This design was run with a modified .lib file in place of the original IHP SG13G2 PDK's. Gate delays, capacitances and power were changed (see the excerpt below), so these are not the results of the original IHP SG13G2. The PDK's .lef, .gds and wire RC files are unchanged.

--- config.mk ---
export PLATFORM = ihp-sg13g2
export DESIGN_NAME = uart_rx_filt
export DESIGN_NICKNAME = d
export VERILOG_FILES = /design/src/rtl/uart_rx_filt.sv
export SDC_FILE = /design/constraint.sdc
export NUM_CORES = 1
export LEC_CHECK = 0
export ABC_AREA = 0
export BUFFER_PORTS_ARGS = -buffer_cell sg13g2_buf_4
export CAP_MARGIN = 25
export CORE_MARGIN = 24
export CORE_UTILIZATION = 50
export DETAILED_ROUTE_END_ITERATION = 10
export GPL_TIMING_DRIVEN = 0
export LIB_FILES = /design/modified/sg13g2_stdcell_typ_1p20V_25C.lib
export PLACE_DENSITY = 0.71
export SKIP_CTS_REPAIR_TIMING = 1
export SYNTH_ARGS = -nofsm -noshare
export SYNTH_HDL_FRONTEND = slang
export SYNTH_SLANG_ARGS = --single-unit
--- constraint.sdc ---
create_clock -name clk_i -period 2.1 [get_ports clk_i]
set_input_delay 0.42 -clock clk_i [delete_from_list [all_inputs] [get_ports clk_i]]
set_output_delay 0.42 -clock clk_i [all_outputs]
set_load 0.02 [all_outputs]
--- src/rtl/uart_rx_filt.sv ---
// uart_rx_filt: 8N1 UART receiver with a 16x oversampling FSM, selectable baud
// divider and a ready/valid output register that reports overruns.
//
// Optional feature: define UART_RX_FILTER_EN to insert a 3-tap majority-vote
// glitch filter between the input synchronizer and the FSM (adds 2 clocks of
// latency). Without the macro the synchronizer feeds the FSM directly.
//
// Ports:
//   clk_i        in   1  system clock, rising edge
//   rst_i        in   1  synchronous active-high reset
//   rate_i       in   2  baud select: 0=BAUDRATE, 1=/2, 2=/4, 3=/8
//   rxd_i        in   1  asynchronous serial line, idle high, LSB first
//   data_o       out  8  received byte
//   data_valid_o out  1  data_o holds a valid byte
//   ready_i      in   1  consumer accepts data_o
//   frame_err_o  out  1  one-cycle pulse, stop bit sampled low
//   overrun_o    out  1  one-cycle pulse, completed byte dropped
//   busy_o       out  1  FSM is not in IDLE
module uart_rx_filt #(
  parameter int unsigned FREQ     = 100_000_000,
  parameter int unsigned BAUDRATE = 921_600
) (
  input  logic       clk_i,
  input  logic       rst_i,
  input  logic [1:0] rate_i,
  input  logic       rxd_i,
  output logic [7:0] data_o,
  output logic       data_valid_o,
  input  logic       ready_i,
  output logic       frame_err_o,
  output logic       overrun_o,
  output logic       busy_o
);

  // Rounded clocks per oversample tick at the base rate
  localparam int unsigned DIV_BASE = (FREQ + 8 * BAUDRATE) / (16 * BAUDRATE);
  localparam int unsigned CNT_W    = $clog2(DIV_BASE * 8 + 1);

  typedef enum logic [1:0] {IDLE, START, DATA, STOP} state_t;

  state_t             state_q, state_d;
  logic [1:0]         sync_q;
  logic               line_c;
  logic               line_prev_q;
  logic [1:0]         rate_q;
  logic [CNT_W-1:0]   tick_cnt_q;
  logic [CNT_W-1:0]   div_c;
  logic               tick_c;
  logic [3:0]         tick_num_q;
  logic [2:0]         bit_cnt_q;
  logic [7:0]         shift_q;
  logic               err_wait_q;

  logic               start_c;
  logic               mid_c;
  logic               bit_c;
  logic               stop_c;
  logic               byte_done_c;
  logic               frame_err_c;

  // Two-flop synchronizer, idles high
  always_ff @(posedge clk_i) begin
    if (rst_i) sync_q <= 2'b11;
    else       sync_q <= {sync_q[0], rxd_i};
  end

`ifdef UART_RX_FILTER_EN
  logic [2:0] filt_q;

  // Majority of three consecutive samples rejects single-cycle glitches
  always_ff @(posedge clk_i) begin
    if (rst_i) filt_q <= 3'b111;
    else       filt_q <= {filt_q[1:0], sync_q[1]};
  end

  assign line_c = (filt_q[0] & filt_q[1]) | (filt_q[0] & filt_q[2]) |
                  (filt_q[1] & filt_q[2]);
`else
  assign line_c = sync_q[1];
`endif

  // Oversample tick period scales with the rate latched at frame start
  assign div_c  = CNT_W'(DIV_BASE << rate_q);
  assign tick_c = (tick_cnt_q == div_c - CNT_W'(1));

  // State register
  always_ff @(posedge clk_i) begin
    if (rst_i) state_q <= IDLE;
    else       state_q <= state_d;
  end

  // Next-state logic
  always_comb begin
    state_d = state_q;
    case (state_q)
      IDLE:  if (line_prev_q && !line_c) state_d = START;
      START: if (tick_c && tick_num_q == 4'd7) state_d = line_c ? IDLE : DATA;
      DATA:  if (tick_c && tick_num_q == 4'd15 && bit_cnt_q == 3'd7) state_d = STOP;
      STOP: begin
        if (err_wait_q) begin
          // After a framing error, leave only once the line is seen high on a tick
          if (tick_c && line_c) state_d = IDLE;
        end else if (tick_c && tick_num_q == 4'd15 && line_c) begin
          state_d = IDLE;
        end
      end
      default: state_d = IDLE;
    endcase
  end

  // Output/strobe decode
  always_comb begin
    start_c     = 1'b0;
    mid_c       = 1'b0;
    bit_c       = 1'b0;
    stop_c      = 1'b0;
    byte_done_c = 1'b0;
    frame_err_c = 1'b0;
    case (state_q)
      IDLE:  start_c = line_prev_q && !line_c;
      START: mid_c   = tick_c && (tick_num_q == 4'd7);
      DATA:  bit_c   = tick_c && (tick_num_q == 4'd15);
      STOP:  stop_c  = !err_wait_q && tick_c && (tick_num_q == 4'd15);
      default: ;
    endcase
    byte_done_c = stop_c && line_c;
    frame_err_c = stop_c && !line_c;
  end

  // Receive datapath: edge history, rate latch, tick and bit counters, shifter
  always_ff @(posedge clk_i) begin
    if (rst_i) begin
      line_prev_q <= 1'b1;
      rate_q      <= 2'd0;
      tick_cnt_q  <= '0;
      tick_num_q  <= 4'd0;
      bit_cnt_q   <= 3'd0;
      shift_q     <= 8'd0;
      err_wait_q  <= 1'b0;
    end else begin
      line_prev_q <= line_c;

      if (state_q == IDLE) rate_q <= rate_i;

      if (state_q == IDLE || start_c || tick_c) tick_cnt_q <= '0;
      else                                      tick_cnt_q <= tick_cnt_q + CNT_W'(1);

      if (state_q == IDLE)   tick_num_q <= 4'd0;
      else if (mid_c)        tick_num_q <= 4'd0;
      else if (tick_c)       tick_num_q <= tick_num_q + 4'd1;

      if (state_q == IDLE)   bit_cnt_q <= 3'd0;
      else if (bit_c)        bit_cnt_q <= bit_cnt_q + 3'd1;

      if (bit_c) shift_q <= {line_c, shift_q[7:1]};

      if (state_d == IDLE)   err_wait_q <= 1'b0;
      else if (frame_err_c)  err_wait_q <= 1'b1;
    end
  end

  // Registered outputs with ready/valid hold and overrun detection
  always_ff @(posedge clk_i) begin
    if (rst_i) begin
      data_o       <= 8'd0;
      data_valid_o <= 1'b0;
      frame_err_o  <= 1'b0;
      overrun_o    <= 1'b0;
      busy_o       <= 1'b0;
    end else begin
      if (byte_done_c && (!data_valid_o || ready_i)) begin
        data_o       <= shift_q;
        data_valid_o <= 1'b1;
      end else if (data_valid_o && ready_i) begin
        data_valid_o <= 1'b0;
      end
      overrun_o   <= byte_done_c && data_valid_o && !ready_i;
      frame_err_o <= frame_err_c;
      busy_o      <= (state_d != IDLE);
    end
  end

endmodule

--- ihp-sg13g2_excerpts/config.mk ---
# Some lines of ihp-sg13g2/config.mk
# The design's config.mk overrides what is set with ?=.
export DONT_USE_CELLS += \
sg13g2_lgcp_1 \
sg13g2_sighold \
sg13g2_slgcp_1 \
sg13g2_dfrbp_2
export MIN_ROUTING_LAYER    ?= Metal2
export MAX_ROUTING_LAYER    ?= Metal5
--- ihp-sg13g2_excerpts/tech.lef ---
# Some lines of ihp-sg13g2/lef/sg13g2_tech.lef
LAYER Metal1
  TYPE ROUTING ;
  DIRECTION HORIZONTAL ;
  PITCH 0.42 ;
  WIDTH 0.16 ;
END Metal1
LAYER Metal2
  TYPE ROUTING ;
  DIRECTION VERTICAL ;
  PITCH 0.48 ;
  WIDTH 0.20 ;
END Metal2
LAYER Metal3
  TYPE ROUTING ;
  DIRECTION HORIZONTAL ;
  PITCH 0.42 ;
  WIDTH 0.20 ;
END Metal3
LAYER Metal4
  TYPE ROUTING ;
  DIRECTION VERTICAL ;
  PITCH 0.48 ;
  WIDTH 0.20 ;
END Metal4
LAYER Metal5
  TYPE ROUTING ;
  DIRECTION HORIZONTAL ;
  PITCH 0.42 ;
  WIDTH 0.20 ;
END Metal5
# Some lines of ihp-sg13g2/lef/sg13g2_stdcell.lef
SITE CoreSite
  CLASS CORE ;
  SIZE 0.48 BY 3.78 ;
END CoreSite
--- ihp-sg13g2_excerpts/setRC.tcl ---
# Some lines of ihp-sg13g2/setRC.tcl
# kohm/um and pF/um, for estimates until the routed wires are extracted.
set_layer_rc -layer Metal2 -resistance 2.53519E-03 -capacitance 1.69121E-04
set_layer_rc -layer Metal3 -resistance 1.54329E-03 -capacitance 1.82832E-04
set_layer_rc -layer Metal4 -resistance 6.31424E-04 -capacitance 1.66454E-04
set_layer_rc -layer Metal5 -resistance 6.84051E-04 -capacitance 8.57431E-05
set_wire_rc -signal -resistance 2.07259E-03 -capacitance 1.73072E-04
set_wire_rc -clock -resistance 2.48603E-03 -capacitance 1.44812E-04
--- ihp-sg13g2_excerpts/modified/cells.lib ---
/* Modified .lib (not the original IHP SG13G2 values) */
/* Excerpt of the modified library that the flow read. It holds, for a selection of cell families,
   the type with the most instances after synthesis of the first run. It also covers part of the
   worst setup path after synthesis of the first run. Some of that path's arcs have their delay
   table, with only the index points near the path's slews and loads. Where several tables fit an
   arc's edges, the slowest sets its delay; tables that set no delay on this path are left out. The
   other tables are samples, cut to their first index points. Everything else is left out. */
/* /design/modified/sg13g2_stdcell_typ_1p20V_25C.lib (modified) */
library (sg13g2_stdcell_typ_1p20V_25C) {
  delay_model : table_lookup;
  capacitive_load_unit (1,pf);
  leakage_power_unit : "1pW";
  time_unit : "1ns";
  voltage_unit : "1V";
  input_threshold_pct_fall : 50;
  input_threshold_pct_rise : 50;
  nom_voltage : 1.2;
  output_threshold_pct_fall : 50;
  output_threshold_pct_rise : 50;
  slew_lower_threshold_pct_fall : 20;
  slew_lower_threshold_pct_rise : 20;
  slew_upper_threshold_pct_fall : 80;
  slew_upper_threshold_pct_rise : 80;
  power_lut_template (POWER_7x7ds1) {
    variable_1 : input_transition_time;
    variable_2 : total_output_net_capacitance;
  }
  lu_table_template (TIMING_DELAY_7x7ds1) {
    variable_1 : input_net_transition;
    variable_2 : total_output_net_capacitance;
  }
  power_lut_template (passive_POWER_7x1ds1) {
    variable_1 : input_transition_time;
  }
  cell (sg13g2_a21oi_1) {
    area : 9.072;
    cell_leakage_power : 58.3833;
    pin (Y) {
      direction : "output";
      function : "!((A1*A2)+B1)";
      max_capacitance : 0.3;
    }
    pin (A1) {
      direction : "input";
      capacitance : 0.00409893;
    }
    pin (A2) {
      direction : "input";
      capacitance : 0.00414731;
    }
    pin (B1) {
      direction : "input";
      capacitance : 0.00391447;
    }
  }
  cell (sg13g2_a22oi_1) {
    area : 10.8486;
    pin (Y) {
      direction : "output";
      function : "!((A1*A2)+(B1*B2))";
      max_capacitance : 0.3;
      timing () {
        related_pin : "B1";
        timing_sense : negative_unate;
        timing_type : combinational;
        when : "(A1 * !A2)";
        cell_rise (TIMING_DELAY_7x7ds1) {
          index_1 ("0.0186, 0.0966");
          index_2 ("0.001, 0.0234");
          values ( \
            "0.0798171, 0.264999", \
            "0.122631, 0.315318" \
          );
        }
      }
    }
    pin (A1) {
      direction : "input";
      capacitance : 0.00422091;
    }
    pin (A2) {
      direction : "input";
      capacitance : 0.00421014;
    }
    pin (B1) {
      direction : "input";
      capacitance : 0.0041315;
    }
    pin (B2) {
      direction : "input";
      capacitance : 0.00410093;
    }
  }
  cell (sg13g2_and2_2) {
    area : 10.8864;
    cell_leakage_power : 92.5408;
    pin (X) {
      direction : "output";
      function : "(A*B)";
      max_capacitance : 0.6;
      timing () {
        related_pin : "A";
        timing_sense : positive_unate;
        timing_type : combinational;
        cell_rise (TIMING_DELAY_7x7ds1) {
          index_1 ("0.0186, 0.0966");
          index_2 ("0.001, 0.0468");
          values ( \
            "0.0837223, 0.163105", \
            "0.120811, 0.201052" \
          );
        }
      }
    }
    pin (A) {
      direction : "input";
      capacitance : 0.00302098;
    }
    pin (B) {
      direction : "input";
      capacitance : 0.00303833;
    }
  }
  cell (sg13g2_buf_4) {
    area : 14.5152;
    cell_leakage_power : 182.171;
    pin (X) {
      direction : "output";
      function : "A";
      max_capacitance : 1.2;
      timing () {
        related_pin : "A";
        timing_sense : positive_unate;
        timing_type : combinational;
        cell_fall (TIMING_DELAY_7x7ds1) {
          index_1 ("0.0966, 0.174");
          index_2 ("0.001, 0.0936");
          values ( \
            "0.156757, 0.259136", \
            "0.195504, 0.301159" \
          );
        }
      }
    }
    pin (A) {
      direction : "input";
      capacitance : 0.00525705;
    }
  }
  cell (sg13g2_dfrbpq_1) {
    area : 48.9888;
    cell_leakage_power : 219.522;
    pin (Q) {
      direction : "output";
      function : "IQ";
      max_capacitance : 0.3;
      timing () {
        related_pin : "CLK";
        timing_sense : non_unate;
        timing_type : rising_edge;
        cell_rise (TIMING_DELAY_7x7ds1) {
          index_1 ("0.0186, 0.0966, 0.174");
          index_2 ("0.0234, 0.039");
          values ( \
            "0.245927, 0.294008", \
            "0.288269, 0.336479", \
            "0.316628, 0.364825" \
          );
        }
      }
    }
    pin (CLK) {
      direction : "input";
      capacitance : 0.00390525;
      internal_power () {
        rise_power (passive_POWER_7x1ds1) {
          index_1 ("0.0186, 0.0966");
          values ( \
            "0.0142504, 0.013752" \
          );
        }
      }
    }
    pin (D) {
      direction : "input";
      capacitance : 0.00200166;
    }
    pin (RESET_B) {
      direction : "input";
      capacitance : 0.00717219;
    }
    ff (IQ,IQN) {
      clear : "RESET_B'";
      clocked_on : "CLK";
      next_state : "D";
    }
  }
  cell (sg13g2_inv_1) {
    area : 5.4432;
    cell_leakage_power : 39.062;
    pin (Y) {
      direction : "output";
      function : "!(A)";
      max_capacitance : 0.3;
      timing () {
        related_pin : "A";
        timing_sense : negative_unate;
        timing_type : combinational;
        cell_rise (TIMING_DELAY_7x7ds1) {
          index_1 ("0.0186, 0.0966, 0.174");
          index_2 ("0.001, 0.0234");
          values ( \
            "0.0302301, 0.124798", \
            "0.0585551, 0.187247", \
            "0.0727052, 0.236714" \
          );
        }
      }
    }
    pin (A) {
      direction : "input";
      capacitance : 0.00332624;
    }
  }
  cell (sg13g2_mux2_1) {
    area : 18.144;
    cell_leakage_power : 125.633;
    pin (X) {
      direction : "output";
      function : "(!S*A0)+(S*A1)";
      max_capacitance : 0.3;
      timing () {
        related_pin : "S";
        timing_sense : negative_unate;
        timing_type : combinational;
        when : "(A0 * !A1)";
        cell_rise (TIMING_DELAY_7x7ds1) {
          index_1 ("0.0966, 0.174");
          index_2 ("0.001, 0.0234");
          values ( \
            "0.224783, 0.329496", \
            "0.256055, 0.360728" \
          );
        }
      }
      internal_power () {
        related_pin : "S";
        rise_power (POWER_7x7ds1) {
          index_1 ("0.0186, 0.0966, 0.174");
          index_2 ("0.001, 0.0234, 0.039");
          values ( \
            "0.0127075, 0.0132403, 0.0132788", \
            "0.0125796, 0.0130854, 0.0131672", \
            "0.0125359, 0.0129426, 0.0130289" \
          );
        }
      }
    }
    pin (A0) {
      direction : "input";
      capacitance : 0.00383716;
    }
    pin (A1) {
      direction : "input";
      capacitance : 0.00398076;
    }
    pin (S) {
      direction : "input";
      capacitance : 0.00696943;
    }
  }
  cell (sg13g2_nand2_1) {
    area : 7.2576;
    cell_leakage_power : 62.5591;
    pin (Y) {
      direction : "output";
      function : "!(A*B)";
      max_capacitance : 0.3;
    }
    pin (A) {
      direction : "input";
      capacitance : 0.00282821;
    }
    pin (B) {
      direction : "input";
      capacitance : 0.00291856;
    }
  }
  cell (sg13g2_nand4_1) {
    area : 10.8864;
    pin (Y) {
      direction : "output";
      function : "!(A*B*C*D)";
      max_capacitance : 0.3;
      timing () {
        related_pin : "B";
        timing_sense : negative_unate;
        timing_type : combinational;
        cell_fall (TIMING_DELAY_7x7ds1) {
          index_1 ("0.0186, 0.0966");
          index_2 ("0.001, 0.0234, 0.039");
          values ( \
            "0.0904535, 0.316481, 0.471846", \
            "0.123323, 0.357156, 0.513282" \
          );
        }
      }
    }
    pin (A) {
      direction : "input";
      capacitance : 0.00281361;
    }
    pin (B) {
      direction : "input";
      capacitance : 0.00295013;
    }
    pin (C) {
      direction : "input";
      capacitance : 0.00296849;
    }
    pin (D) {
      direction : "input";
      capacitance : 0.00293935;
    }
  }
  cell (sg13g2_nor2b_1) {
    area : 9.072;
    cell_leakage_power : 70.3393;
    pin (Y) {
      direction : "output";
      function : "!(A+!B_N)";
      max_capacitance : 0.3;
      timing () {
        related_pin : "B_N";
        timing_sense : positive_unate;
        timing_type : combinational;
        cell_rise (TIMING_DELAY_7x7ds1) {
          index_1 ("0.0186, 0.0966");
          index_2 ("0.001, 0.0234, 0.039");
          values ( \
            "0.0661394, 0.186943, 0.269554", \
            "0.0969947, 0.218026, 0.300892" \
          );
        }
      }
      internal_power () {
        related_pin : "B_N";
        rise_power (POWER_7x7ds1) {
          index_1 ("0.0186, 0.0966, 0.174");
          index_2 ("0.001, 0.0234");
          values ( \
            "0.00667974, 0.0069358", \
            "0.00652721, 0.00685497", \
            "0.00647615, 0.0067772" \
          );
        }
      }
    }
    pin (A) {
      direction : "input";
      capacitance : 0.00420981;
    }
    pin (B_N) {
      direction : "input";
      capacitance : 0.00326294;
    }
  }
  cell (sg13g2_o21ai_1) {
    area : 9.072;
    cell_leakage_power : 60.7872;
    pin (Y) {
      direction : "output";
      function : "!((A1+A2)*B1)";
      max_capacitance : 0.3;
      timing () {
        related_pin : "A1";
        timing_sense : negative_unate;
        timing_type : combinational;
        cell_rise (TIMING_DELAY_7x7ds1) {
          index_1 ("0.0186, 0.0966");
          index_2 ("0.001, 0.0234");
          values ( \
            "0.106946, 0.357803", \
            "0.152557, 0.409651" \
          );
        }
      }
    }
    pin (A1) {
      direction : "input";
      capacitance : 0.00357384;
    }
    pin (A2) {
      direction : "input";
      capacitance : 0.00354104;
    }
    pin (B1) {
      direction : "input";
      capacitance : 0.00340221;
    }
  }
  cell (sg13g2_or2_1) {
    area : 9.072;
    cell_leakage_power : 85.0223;
    pin (X) {
      direction : "output";
      function : "(A+B)";
      max_capacitance : 0.3;
    }
    pin (A) {
      direction : "input";
      capacitance : 0.00328344;
    }
    pin (B) {
      direction : "input";
      capacitance : 0.00305517;
    }
  }
  cell (sg13g2_or3_1) {
    area : 12.7008;
    pin (X) {
      direction : "output";
      function : "(A+B+C)";
      max_capacitance : 0.3;
      timing () {
        related_pin : "B";
        timing_sense : positive_unate;
        timing_type : combinational;
        cell_fall (TIMING_DELAY_7x7ds1) {
          index_1 ("0.0186, 0.0966");
          index_2 ("0.001, 0.0234, 0.039");
          values ( \
            "0.201128, 0.318858, 0.378265", \
            "0.245347, 0.363497, 0.423545" \
          );
        }
      }
    }
    pin (A) {
      direction : "input";
      capacitance : 0.00345033;
    }
    pin (B) {
      direction : "input";
      capacitance : 0.00336175;
    }
    pin (C) {
      direction : "input";
      capacitance : 0.0031961;
    }
  }
  cell (sg13g2_tiehi) {
    area : 7.2576;
    cell_leakage_power : 37.1623;
    pin (L_HI) {
      direction : "output";
      function : "1";
    }
  }
  cell (sg13g2_xnor2_1) {
    area : 14.5152;
    cell_leakage_power : 77.9068;
    pin (Y) {
      direction : "output";
      function : "!(A^B)";
      max_capacitance : 0.3;
      timing () {
        related_pin : "A";
        timing_sense : non_unate;
        timing_type : combinational;
        cell_rise (TIMING_DELAY_7x7ds1) {
          index_1 ("0.0186, 0.0966");
          index_2 ("0.001, 0.0234");
          values ( \
            "0.0859458, 0.294536", \
            "0.129462, 0.345361" \
          );
        }
      }
    }
    pin (A) {
      direction : "input";
      capacitance : 0.00702724;
    }
    pin (B) {
      direction : "input";
      capacitance : 0.00636039;
    }
  }
}
(results with the modified .lib)
Word level (Yosys, flattened, before mapping)
Cells that the tools add are included.
{ "totals": {"wordCells": 69, "out_inout_bits": 12, "reg_bits": 41, "inputBits": 6} }
{ "op_classes": {"reduce_logical": 29, "mux": 14, "addsub": 4, "eq_ne": 7, "shift": 1} }
{ "op_table": {"columns": ["cell", "count"], "rows": [
  ["$logic_and A1 B1 Y1", 14],
  ["$mux W2", 7],
  ["$pmux W2 S4", 1],
  ["$add A6 B1 Y6 const B", 1],
  ["$eq A6 B6 Y1", 1],
  ["$mux W1", 6],
  ["$reduce_or A2 Y1", 3],
  ["$shl A3 B2 Y6 const A", 1],
  ["$sub A6 B1 Y6 const B", 1],
  ["$add A4 B1 Y4 const B", 1],
  ["$eq A2 B2 Y1 const B", 2],
  ["$eq A4 B3 Y1 const B", 1],
  ["$eq A4 B4 Y1 const B", 1],
  ["$logic_not A1 Y1", 4],
  ["$logic_not A2 Y1", 2],
  ["$reduce_bool A2 Y1", 2],
  ["$add A3 B1 Y3 const B", 1],
  ["$eq A3 B3 Y1 const B", 1],
  ["$logic_or A1 B1 Y1", 3],
  ["$reduce_or A3 Y1", 1],
  ["$eq A2 B1 Y1 const B", 1]
]} }

Depth between registers and ports, before layout
Gate-level depths: netlist of the first run.
{ "depth": {"depth_word": 10, "ltp_mapped": 8} }

Worst setup path before layout of the first run
OpenSTA, ideal clock, no wires.
{ "synth_timing": {"kind": "flip-flop to flip-flop", "start": "register tick_cnt_q[1]", "end": "register shift_q[1]", "stages_incl_launch_ff": 9, "t_arrival_ns": 1.687, "required_ns": 1.956, "path_slack_ns": 0.269, "cell_sequence": "dfrbpq_1 > nand2_2 > or3_1 > a22oi_1 > buf_4 > nand4_1 > buf_4 > mux2_1 > nor2b_1"} }
{ "synth_via": {"elab_chain_cells": 3} }
{ "synth_lines": {"columns": ["element", "line_no", "source"], "rows": [
  ["start: declaration", "46", "logic [CNT_W-1:0] tick_cnt_q;"],
  ["start signal: assignment", "146", "else tick_cnt_q <= tick_cnt_q + CNT_W'(1);"],
  ["$eq A6 B6 Y1", "84", "assign tick_c = (tick_cnt_q == div_c - CNT_W'(1));"],
  ["$logic_and A1 B1 Y1", "122", "DATA: bit_c = tick_c && (tick_num_q == 4'd15);"],
  ["$mux W1", "119", "case (state_q)"],
  ["end signal: assignment", "155", "if (bit_c) shift_q <= {line_c, shift_q[7:1]};"],
  ["end: declaration", "51", "logic [7:0] shift_q;"]
]} }
No other way between the ends.
A chain may end at the register's enable or synchronous reset.

Worst setup path after layout of the first run
{ "layout_timing": {"start": "register tick_cnt_q[1]", "end": "register shift_q[2]"} }
The elaborated chain is that of the path after synthesis.

Use of the excerpt's cells after synthesis of the first run
{ "synth_cell_usage": {"columns": ["cell", "count", "area_um2"], "rows": [
  ["dfrbpq_1", 41, 2008.5],
  ["nor2b_1", 20, 181.4],
  ["mux2_1", 16, 290.3],
  ["o21ai_1", 12, 108.9],
  ["a21oi_1", 10, 90.7],
  ["nand2_1", 9, 65.3],
  ["nand4_1", 8, 87.1],
  ["inv_1", 8, 43.5],
  ["xnor2_1", 5, 72.6],
  ["or2_1", 5, 45.4],
  ["buf_4", 4, 58.1],
  ["or3_1", 2, 25.4],
  ["and2_2", 1, 10.9],
  ["a22oi_1", 1, 10.8],
  ["tiehi", 1, 7.3],
  ["other types (14)", 51, 482.6],
  ["total", 194, 3588.8]
]} }

Slew, load and delay along the worst setup path after synthesis of the first run
OpenSTA, ideal clock, no wires.
{ "synth_path_start": {"kind": "flip-flop to flip-flop", "launch_clock_arrival_ns": 0.0000} }
{ "synth_arcs": {"columns": ["cell", "arc", "edge_in_out", "in_slew_ns", "load_cap_pF", "cell_delay_ns", "out_arrival_ns"], "rows": [
  ["dfrbpq_1", "CLK to Q", "rise to rise", 0.0000, 0.0290, 0.2529, 0.2529],
  ["nand2_2", "B to Y", "rise to fall", 0.1391, 0.0061, 0.0996, 0.3525],
  ["or3_1", "B to X", "fall to fall", 0.0597, 0.0039, 0.2399, 0.5924],
  ["a22oi_1", "B1 to Y", "fall to rise", 0.0584, 0.0055, 0.1394, 0.7318],
  ["buf_4", "A to X", "rise to rise", 0.1267, 0.0300, 0.2330, 0.9648],
  ["nand4_1", "B to Y", "rise to fall", 0.0795, 0.0050, 0.1579, 1.1228],
  ["buf_4", "A to X", "fall to fall", 0.1320, 0.0616, 0.2424, 1.3652],
  ["mux2_1", "S to X", "fall to rise", 0.0989, 0.0033, 0.2365, 1.6017],
  ["nor2b_1", "B_N to Y", "rise to rise", 0.0525, 0.0020, 0.0849, 1.6866]
]} }
{ "synth_path_end": {"t_arrival_ns": 1.6866, "required_ns": 1.9559, "path_slack_ns": 0.2693} }

(results with the modified .lib)
==> impl_metrics.tcl, run 1 <==
set metrics [dict create \
    min_period_over_period 0.9845 \
    clock_skew_ns 0.01314 \
    worstReg2RegStart "tick_cnt_q[1]$_SDFF_PP0_" \
    leakage_nw 95.19 \
    synth_top_cell_by_area "sg13g2_dfrbpq_1" \
    route.metal4.wl_um 123 \
    ir_drop_v 0.002985 \
    worstRegToRegCells 9 \
    postSynthRegisterBits 41 \
    sum_of_internal_switching_and_leakage_power_mw 2.060 \
    timing.critical_path.cells "nand2b_1 > a221oi_1 > buf_2 > buf_8 > nand4_1 > buf_4 > buf_16 > mux2_1 > nor2b_1" \
    grt_first_pass_wirelength_um 9460 \
    path_class "flip-flop to flip-flop" \
    worst_r2r_endpoint "shift_q[2]$_SDFFE_PP0P_" \
    tritoncts "built" \
    fp-row-count 21 \
    post_drt_wl_per_cell_um 20.22 \
    critical_path.n_buffers_inverters 4 \
    critical_path_depth 9 \
    synth.top_cell.area_share 0.5597 \
    timing.final.crit_period_ns 2.068 \
    cts_num_sinks 41 \
    number_of_antenna_diodes 0 \
    post_route_ant_nets 0 \
    critPathCaptureType "flip-flop" \
    well_tap_count 0 \
    numCtsBuffers 9 \
    crit_slowest_cell "sg13g2_dfrbpq_2" \
    worstSkewPairLatency_ns 0.43 \
    placed_cell_area_um2 4177 \
    synth_area_um2 3589 \
    setup.worst_path.start_class "flip-flop" \
    num-fill-cells 340 \
    clock_tree.htree_level_count 3 \
    required_ns 2.39 \
    design_area_um2 4507 \
    die_h_um 132.7 \
    synth.lib_cells_used.distinct 29 \
    clock-root-buffer "sg13g2_buf_4" \
    synth-seq-area-share 0.5597 \
    port_buffer_count 17 \
    max_freq_mhz 483.7 \
    buffer_levels_on_the_longest_clock_path 2 \
    reg2reg_setup_slack_ns 0.03 \
    final_layout_size_suffix_gt1_frac 0.1802 \
    yosysWarningCount 1 \
    syn-mean-instance-area_um2 18.50 \
    final_hold_viol_count 0 \
    post-route-util 0.6721 \
    max_cap_violations 0 \
    multi_input_comb_area_um2 1437 \
    fanout_violations 0 \
    crit_path_start "tick_cnt_q[1]$_SDFF_PP0_" \
    critical_path.top_delay_family "buffers and inverters" \
    placedCellCount 258 \
    drc 0 \
    number_of_antenna_violations_at_the_first_check_in_global_routing 0 \
    area.growth.synth_to_final_pct 25.58 \
    crit_path_max_fanout 8 \
    netlist_top_cells_area "sg13g2_dfrbpq_1, sg13g2_mux2_1, sg13g2_nor2b_1, sg13g2_nor2_1, sg13g2_o21ai_1" \
    clkTransAtPathRegs_ns 0.09 \
    die_width_um 132.7 \
    worst-endpoint-arrival_ns 2.36 \
    dr.first_iter.drc_count 84 \
    die_area_um2 17610 \
    route.layer.metal2.wl_um 3061 \
    critical_path.max_stage_delay_ns 0.28 \
    grt_start_max_net_pins 9 \
    finalWorstSetupSlack_ns 0.03248 \
    setup_viol 0 \
    number_of_global_route_vias_before_repair 1545 \
    filler_free_cell_count_of_the_finished_design 283 \
    nets 284 \
    detailedRoute.firstPassIterationCount 4 \
    preCtsSetupSlack_ns -0.5700 \
    netlist_top_cells_count "sg13g2_dfrbpq_1, sg13g2_nor2b_1, sg13g2_nor2_1" \
    cp-endpoint "shift_q[2]$_SDFFE_PP0P_" \
    place.detailed.hpwl_um 4134 \
    reg_area_um2 2019 \
    power.density_nw_per_um2 457.1 \
    tightestPinTransition_ns 0.3646 \
    initial_core_util 0.5352 \
    min_path_type "input pin to flip-flop" \
    remaining_global_route_overflow 0 \
    synth_top_flop_cell "sg13g2_dfrbpq_1" \
    setup_tns_final_ns 0 \
    fin_hold_ws_ns 0.2573 \
    status "finished, final reports clean" \
    worst_rel_slew_slack 0.8546 \
    synthesis.instances 194 \
    core_area_um2 6706 \
    slew_violations 0 \
    totalWireLength_um 5721 \
    via_count 1440 \
    metal3_length_um 2536 \
    post-synth-top-count-cell "sg13g2_dfrbpq_1" \
    rsz_0062_raised_after_global_routing "true" \
    via_per_inst 5.088 \
    global_route_total_usage_across_every_layer 0.04851 \
    io-pin-count 18 \
    gp_routability_congestion 0.4844 \
]
## layout make-up
cell class,instances,share of cell area
sequential,41,0.4481
buffer,8,0.01973
inverter,8,0.009662
multi-input combinational,135,0.3188
clock buffer,16,0.04308
timing repair buffer,34,0.09461
tie,41,0.06602
## where the power goes
group	internal, mW	switching, mW
Combinational	0.0272	0.0335
Sequential	1.35	0.00527
Clock	0.409	0.236
Total	1.78	0.275
## registers in the layout (all words and copies together) (netlist names), 2 cells and up
signal      count
data_o          8
state_q         2
bit_cnt_q       3
tick_cnt_q      6
tick_num_q      4
rate_q          2
shift_q         8
sync_q          2
## routing by layer
layer | GRT usage | share of wire | vias to the layer above
Metal1 | - | - | 816
Metal3 | 0.08196 | 0.44 | 18
Metal2 | 0.1157 | 0.54 | 606
Metal4 | 0 | 0.021 | 0
Metal5 | 0 | 0 | -
## worst min path at each step
stage                            startpoint  cells after the start  slack, ns                endpoint
floorplan           err_wait_q$_SDFFE_PP0P_                      1       0.27  frame_err_o$_SDFF_PP0_
finish                                rxd_i                      2       0.26    sync_q[0]$_SDFF_PP1_
global route                          rxd_i                      2       0.22    sync_q[0]$_SDFF_PP1_
global placement    err_wait_q$_SDFFE_PP0P_                      1       0.29  frame_err_o$_SDFF_PP0_
detailed placement  err_wait_q$_SDFFE_PP0P_                      1       0.29  frame_err_o$_SDFF_PP0_
CTS                               rate_i[1]                      3       0.23  rate_q[1]$_SDFFE_PP0P_
## cells in the final DEF, fill, tap and decap left out, types with 4 or more instances in the layout
cell type        instances
sg13g2_nand4_1           8
sg13g2_nor2_1           18
sg13g2_buf_1            17
sg13g2_xor2_1            5
sg13g2_mux2_1           16
sg13g2_or2_1             5
sg13g2_xnor2_1           5
sg13g2_buf_2             9
sg13g2_tiehi            41
sg13g2_inv_1             8
sg13g2_o21ai_1          12
sg13g2_nand2b_1          4
sg13g2_dfrbpq_2          6
sg13g2_nand2_1           9
sg13g2_a21oi_1          10
sg13g2_nor2b_1          19
sg13g2_nor3_1            4
sg13g2_dfrbpq_1         35
sg13g2_buf_4            29
sg13g2_nand3_1           6
## kinds of logic after synthesis
family	Yosys count	synth area share
compound gates	26	0.07026
xor+xnor	10	0.04045
buf+inv	17	0.04095
flops	41	0.5597
mux	16	0.08089
other cells	1	0.002022
simple gates	83	0.2058
Power figures use the tool's default switching activity.
==> inputs of run 2 (changes only) <==
- CELL_PAD_IN_SITES_DETAIL_PLACEMENT: default -> 1
- CELL_PAD_IN_SITES_GLOBAL_PLACEMENT: default -> 2
- CORE_UTILIZATION: 50 -> 41
- PLACE_DENSITY: 0.71 -> default
- PLACE_DENSITY_LB_ADDON: default -> 0.1
(results with the modified .lib)
==> impl_metrics.tcl, run 2 (same netlist as run 1, synthesis figures left out) <==
set metrics [dict create \
    via_count 1459 \
    remaining_global_route_overflow 0 \
    globalRoute.busiestLayer "Metal2" \
    min_path_type "input pin to flip-flop" \
    num-fill-cells 564 \
    tritoncts "built" \
    required_ns 2.39 \
    post_drt_wl_per_cell_um 21.08 \
    clock_tree.htree_level_count 3 \
    buffer_levels_on_the_longest_clock_path 2 \
    via_per_inst 5.155 \
    core_area_um2 8448 \
    setup_viol 1 \
    final_layout_size_suffix_gt1_frac 0.1767 \
    worst-endpoint-arrival_ns 2.39 \
    crit_path_max_fanout 8 \
    placedCellCount 258 \
    die_h_um 141.6 \
    die_area_um2 20040 \
    number_of_antenna_violations_at_the_first_check_in_global_routing 0 \
    max_freq_mhz 475.6 \
    fp-row-count 24 \
    worst_rel_slew_slack 0.8602 \
    detailedRoute.firstPassIterationCount 4 \
    die_width_um 141.6 \
    port_buffer_count 17 \
    numCtsBuffers 9 \
    grt_use_metal3 0.06732 \
    drc 0 \
    fanout_violations 0 \
    leakage_nw 147.4 \
    setup.worst_path.start_class "flip-flop" \
    global_route_total_usage_across_every_layer 0.04470 \
    gr-usage-metal4 0.003047 \
    number_of_antenna_diodes 0 \
    mostFrequentLayoutCell "sg13g2_tiehi" \
    post_route_ant_nets 0 \
    grt_util_metal2 0.1144 \
    cts_num_sinks 41 \
    io-pin-count 18 \
    finalWorstSetupSlack_ns -0.002484 \
    grt_start_max_net_pins 9 \
    mostFrequentLayoutCells "sg13g2_tiehi, sg13g2_dfrbpq_1, sg13g2_buf_4, sg13g2_nor2b_1, sg13g2_nor2_1" \
    grt_first_pass_wirelength_um 9720 \
    rsz_0062_raised_after_global_routing "true" \
    post-route-util 0.5331 \
    top_regs "data_o (8), shift_q (8), tick_cnt_q (6)" \
    status "finished, violations left" \
    well_tap_count 0 \
    final_hold_viol_count 0 \
    place.detailed.hpwl_um 4432 \
    worstSkewPairLatency_ns 0.43 \
    critPathCaptureType "flip-flop" \
    preCtsSetupSlack_ns -0.6078 \
    clock_skew_ns 0.006872 \
    timing.final.crit_period_ns 2.102 \
    area.growth.synth_to_final_pct 25.48 \
    power.density_nw_per_um2 457.7 \
    dr.first_iter.drc_count 83 \
    number_of_global_route_vias_before_repair 1632 \
    violations_in_the_final_reports "setup timing" \
    ir_drop_v 0.003815 \
    tightestPinTransition_ns 0.3505 \
    clkTransAtPathRegs_ns 0.09 \
    initial_core_util 0.4248 \
    min_period_over_period 1.001 \
    totalWireLength_um 5967 \
    gp_routability_congestion 0.4569 \
    path_class "flip-flop to flip-flop" \
    filler_free_cell_count_of_the_finished_design 283 \
    clock-root-buffer "sg13g2_buf_4" \
    max_cap_violations 0 \
    nets 284 \
    slew_violations 0 \
]
## run 2: final timing paths
path                                 start                 endpoint  slack [ns]  depth (start not counted)
setup reg to reg  tick_cnt_q[1]$_SDFF_PP0_  shift_q[4]$_SDFFE_PP0P_      -0.002                          9
hold / removal                   rate_i[1]   rate_q[1]$_SDFFE_PP0P_        0.24                          3
hold reg to reg    err_wait_q$_SDFFE_PP0P_   frame_err_o$_SDFF_PP0_        0.33                          1
setup / recovery  tick_cnt_q[1]$_SDFF_PP0_  shift_q[4]$_SDFFE_PP0P_      -0.002                          9
## run 2: worst max-delay path, cell delays in order, from the launching register on
cell	delay (ns)
sg13g2_dfrbpq_2	0.28
sg13g2_nand2_2	0.09
sg13g2_or3_1	0.24
sg13g2_a22oi_1	0.22
sg13g2_buf_4	0.28
sg13g2_nand4_1	0.15
sg13g2_buf_4	0.22
sg13g2_buf_16	0.15
sg13g2_mux2_1	0.21
sg13g2_nor2b_1	0.10
## run 2: power breakdown
group	internal [mW]	switching (mW)
Clock	0.409	0.236
Combinational	0.0281	0.0341
Sequential	1.35	0.00504
## run 2: cell type report
class,instances,area (um^2),share of cell area
multi-input combinational,135,1426,0.3167
tie,41,297.6,0.06608
inverter,8,43.55,0.009670
clock buffer,16,194.1,0.04311
timing repair buffer,34,433.6,0.09629
buffer,8,88.91,0.01974
sequential,41,2019,0.4484
## run 2: metrics by stage
step | area, um^2 | hold slack, ns | setup TNS, ns | power, mW
detailed placement | 4177 | 0.3011 | -8.213 | 1.445
global placement | 4126 | 0.2770 | 0 | 1.442
floorplan | 3879 | 0.2684 | 0 | 1.421
CTS | 4371 | 0.2268 | -9.476 | 2.068
finish | 4503 | 0.2394 | -0.002484 | 2.061
global route | 4503 | 0.2090 | -2.134 | 2.110
## run 2: layer usage
layer,wire (um),part of all wire,vias up
Metal5,0,0,-
Metal4,136,0.023,0
Metal2,3449,0.58,617
Metal3,2380,0.40,16
Metal1,-,-,826
==> inputs of run 3 (changes only) <==
--- a/config.mk
+++ b/config.mk
@@ -19,2 +19,3 @@
 export SKIP_CTS_REPAIR_TIMING = 1
+export SLEW_MARGIN = 20
 export SYNTH_ARGS = -nofsm -noshare
==> constraint.sdc (replaced) <==
create_clock -name clk_i -period 2.1 [get_ports clk_i]
set_input_delay 0.21 -clock clk_i [delete_from_list [all_inputs] [get_ports clk_i]]
set_output_delay 0.21 -clock clk_i [all_outputs]
set_load 0.02 [all_outputs]
(results with the modified .lib)
==> impl_metrics.tcl, run 3 (same netlist as run 1, synthesis figures left out) <==
set metrics [dict create \
    route.metal4.wl_um 136 \
    preCtsSetupSlack_ns -0.6078 \
    worstSkewPairLatency_ns 0.43 \
    combPwrFrac 0.031 \
    gp_routability_congestion 0.4569 \
    power.density_nw_per_um2 456.5 \
    reg_area_um2 2019 \
    die_area_um2 20040 \
    remaining_global_route_overflow 0 \
    initial_core_util 0.4248 \
    global_route_total_usage_across_every_layer 0.04470 \
    setup_tns_final_ns -0.002484 \
    setup_viol 1 \
    slew_violations 0 \
    number_of_antenna_diodes 0 \
    core_area_um2 8448 \
    drc 0 \
    max_cap_violations 0 \
    fp-row-count 24 \
    numCtsBuffers 9 \
    setup.worst_path.start_class "flip-flop" \
    grt_start_max_net_pins 9 \
    clock-root-buffer "sg13g2_buf_4" \
    area.growth.synth_to_final_pct 25.94 \
    final_hold_viol_count 0 \
    crit_path_max_fanout 8 \
    clock_skew_ns 0.006872 \
    min_path_type "input pin to flip-flop" \
    detailedRoute.firstPassIterationCount 4 \
    mostFrequentLayoutCells "sg13g2_tiehi, sg13g2_dfrbpq_1, sg13g2_buf_4, sg13g2_nor2b_1, sg13g2_nor2_1" \
    leakage_nw 146.9 \
    die_width_um 141.6 \
    rsz_0062_raised_after_global_routing "true" \
    dr.first_iter.drc_count 77 \
    post_drt_wl_per_cell_um 21.06 \
    tritoncts "built" \
    multi_input_comb_area_um2 1426 \
    grt_first_pass_wirelength_um 9720 \
    violations_in_the_final_reports "setup timing" \
    crit_path_start "tick_cnt_q[1]$_SDFF_PP0_" \
    hold-path-cell-count 3 \
    metal3_length_um 2378 \
    number_of_global_route_vias_before_repair 1632 \
    final_layout_size_suffix_gt1_frac 0.1761 \
    sum_of_internal_switching_and_leakage_power_mw 2.063 \
    post-route-util 0.5350 \
    via_per_inst 5.151 \
    port_buffer_count 17 \
    worst-endpoint-arrival_ns 2.39 \
    post_route_ant_nets 0 \
    sw_frac_of_total 0.1335 \
    mostFrequentLayoutCell "sg13g2_tiehi" \
    clock_tree.htree_level_count 3 \
    place.detailed.hpwl_um 4432 \
    power.share.sequential 0.656 \
    reg2reg_setup_slack_ns -0.002 \
    number_of_antenna_violations_at_the_first_check_in_global_routing 0 \
    fanout_violations 0 \
    via_count 1463 \
    max_freq_mhz 475.6 \
    timing.final.crit_period_ns 2.102 \
    cts_num_sinks 41 \
    finalWorstSetupSlack_ns -0.002484 \
    status "finished, violations left" \
    min_period_over_period 1.001 \
    clkTransAtPathRegs_ns 0.09 \
    power.clock.fraction 0.313 \
    path_class "flip-flop to flip-flop" \
    worst_rel_slew_slack 0.8602 \
    num-fill-cells 563 \
    totalWireLength_um 5982 \
    buffer_levels_on_the_longest_clock_path 2 \
    top_regs "data_o (8), shift_q (8), tick_cnt_q (6)" \
    nets 285 \
    ir_drop_v 0.003815 \
    required_ns 2.39 \
    cp-endpoint "shift_q[4]$_SDFFE_PP0P_" \
    switchingPower_mw 0.2755 \
    tightestPinTransition_ns 0.3505 \
    worstRegToRegCells 9 \
    well_tap_count 0 \
    cell_int_power_mw 1.788 \
    die_h_um 141.6 \
    critPathCaptureType "flip-flop" \
    route.layer.metal2.wl_um 3467 \
    io-pin-count 18 \
    worst_r2r_endpoint "shift_q[4]$_SDFFE_PP0P_" \
    worstReg2RegStart "tick_cnt_q[1]$_SDFF_PP0_" \
]
-- run 3: cell count changes in the layout (fill, tap and decap cells not counted) --
cell / previous run / this run
sg13g2_dlygate4sd3_1: 0 / 1
-- run 3: layout make-up --
class	instances	share of cell area
Buffer	8	0.01967
Tie cell	41	0.06584
Multi-Input combinational cell	135	0.3155
Inverter	8	0.009635
Timing Repair Buffer	35	0.09956
Clock buffer	16	0.04295
Sequential cell	41	0.4468
-- run 3: power by group through the flow --
stage	Combinational [mW]	Clock, mW	Sequential (mW)
after detailed placement	0.0600	0	1.38
after global placement	0.0554	0	1.39
after CTS	0.0603	0.657	1.35
after floorplan	0.0363	0	1.39
final	0.0643	0.645	1.35
after global routing	0.0707	0.692	1.35
-- run 3: how the worst min path moves through the flow --
stage	from	end	slack [ns]
3_5_place_dp	err_wait_q$_SDFFE_PP0P_	frame_err_o$_SDFF_PP0_	0.30
2_1_floorplan	err_wait_q$_SDFFE_PP0P_	frame_err_o$_SDFF_PP0_	0.27
5_1_grt	rate_i[1]	rate_q[1]$_SDFFE_PP0P_	0.02
4_1_cts	rxd_i	sync_q[0]$_SDFF_PP1_	0.02
3_3_place_gp	err_wait_q$_SDFFE_PP0P_	frame_err_o$_SDFF_PP0_	0.28
6_report	rate_i[1]	rate_q[1]$_SDFFE_PP0P_	0.03
-- run 3: worst max-delay path, cell delays in order, from the launching register on --
cell             delay (ns)
sg13g2_dfrbpq_2        0.28
sg13g2_nand2_2         0.09
sg13g2_or3_1           0.24
sg13g2_a22oi_1         0.22
sg13g2_buf_4           0.28
sg13g2_nand4_1         0.15
sg13g2_buf_4           0.22
sg13g2_buf_16          0.15
sg13g2_mux2_1          0.21
sg13g2_nor2b_1         0.10
-- run 3: layer usage --
layer / vias to the layer above / global-route usage / share of wire
Metal3: 16 / 0.06732 / 0.40
Metal1: 828 / - / -
Metal4: 0 / 0.003047 / 0.023
Metal2: 619 / 0.1144 / 0.58
Metal5: - / 0 / 0
-- run 3: metrics by stage --
| stage | instance area (um^2) | hold WS (ns) | instances |
|---|---|---|---|
| after detailed placement | 4177 | 0.3011 | 258 |
| after global placement | 4126 | 0.2770 | 251 |
| after global routing | 4520 | 0.01744 | 284 |
| after floorplan | 3879 | 0.2684 | 234 |
| after CTS | 4371 | 0.01682 | 274 |
| final | 4520 | 0.02938 | 284 |
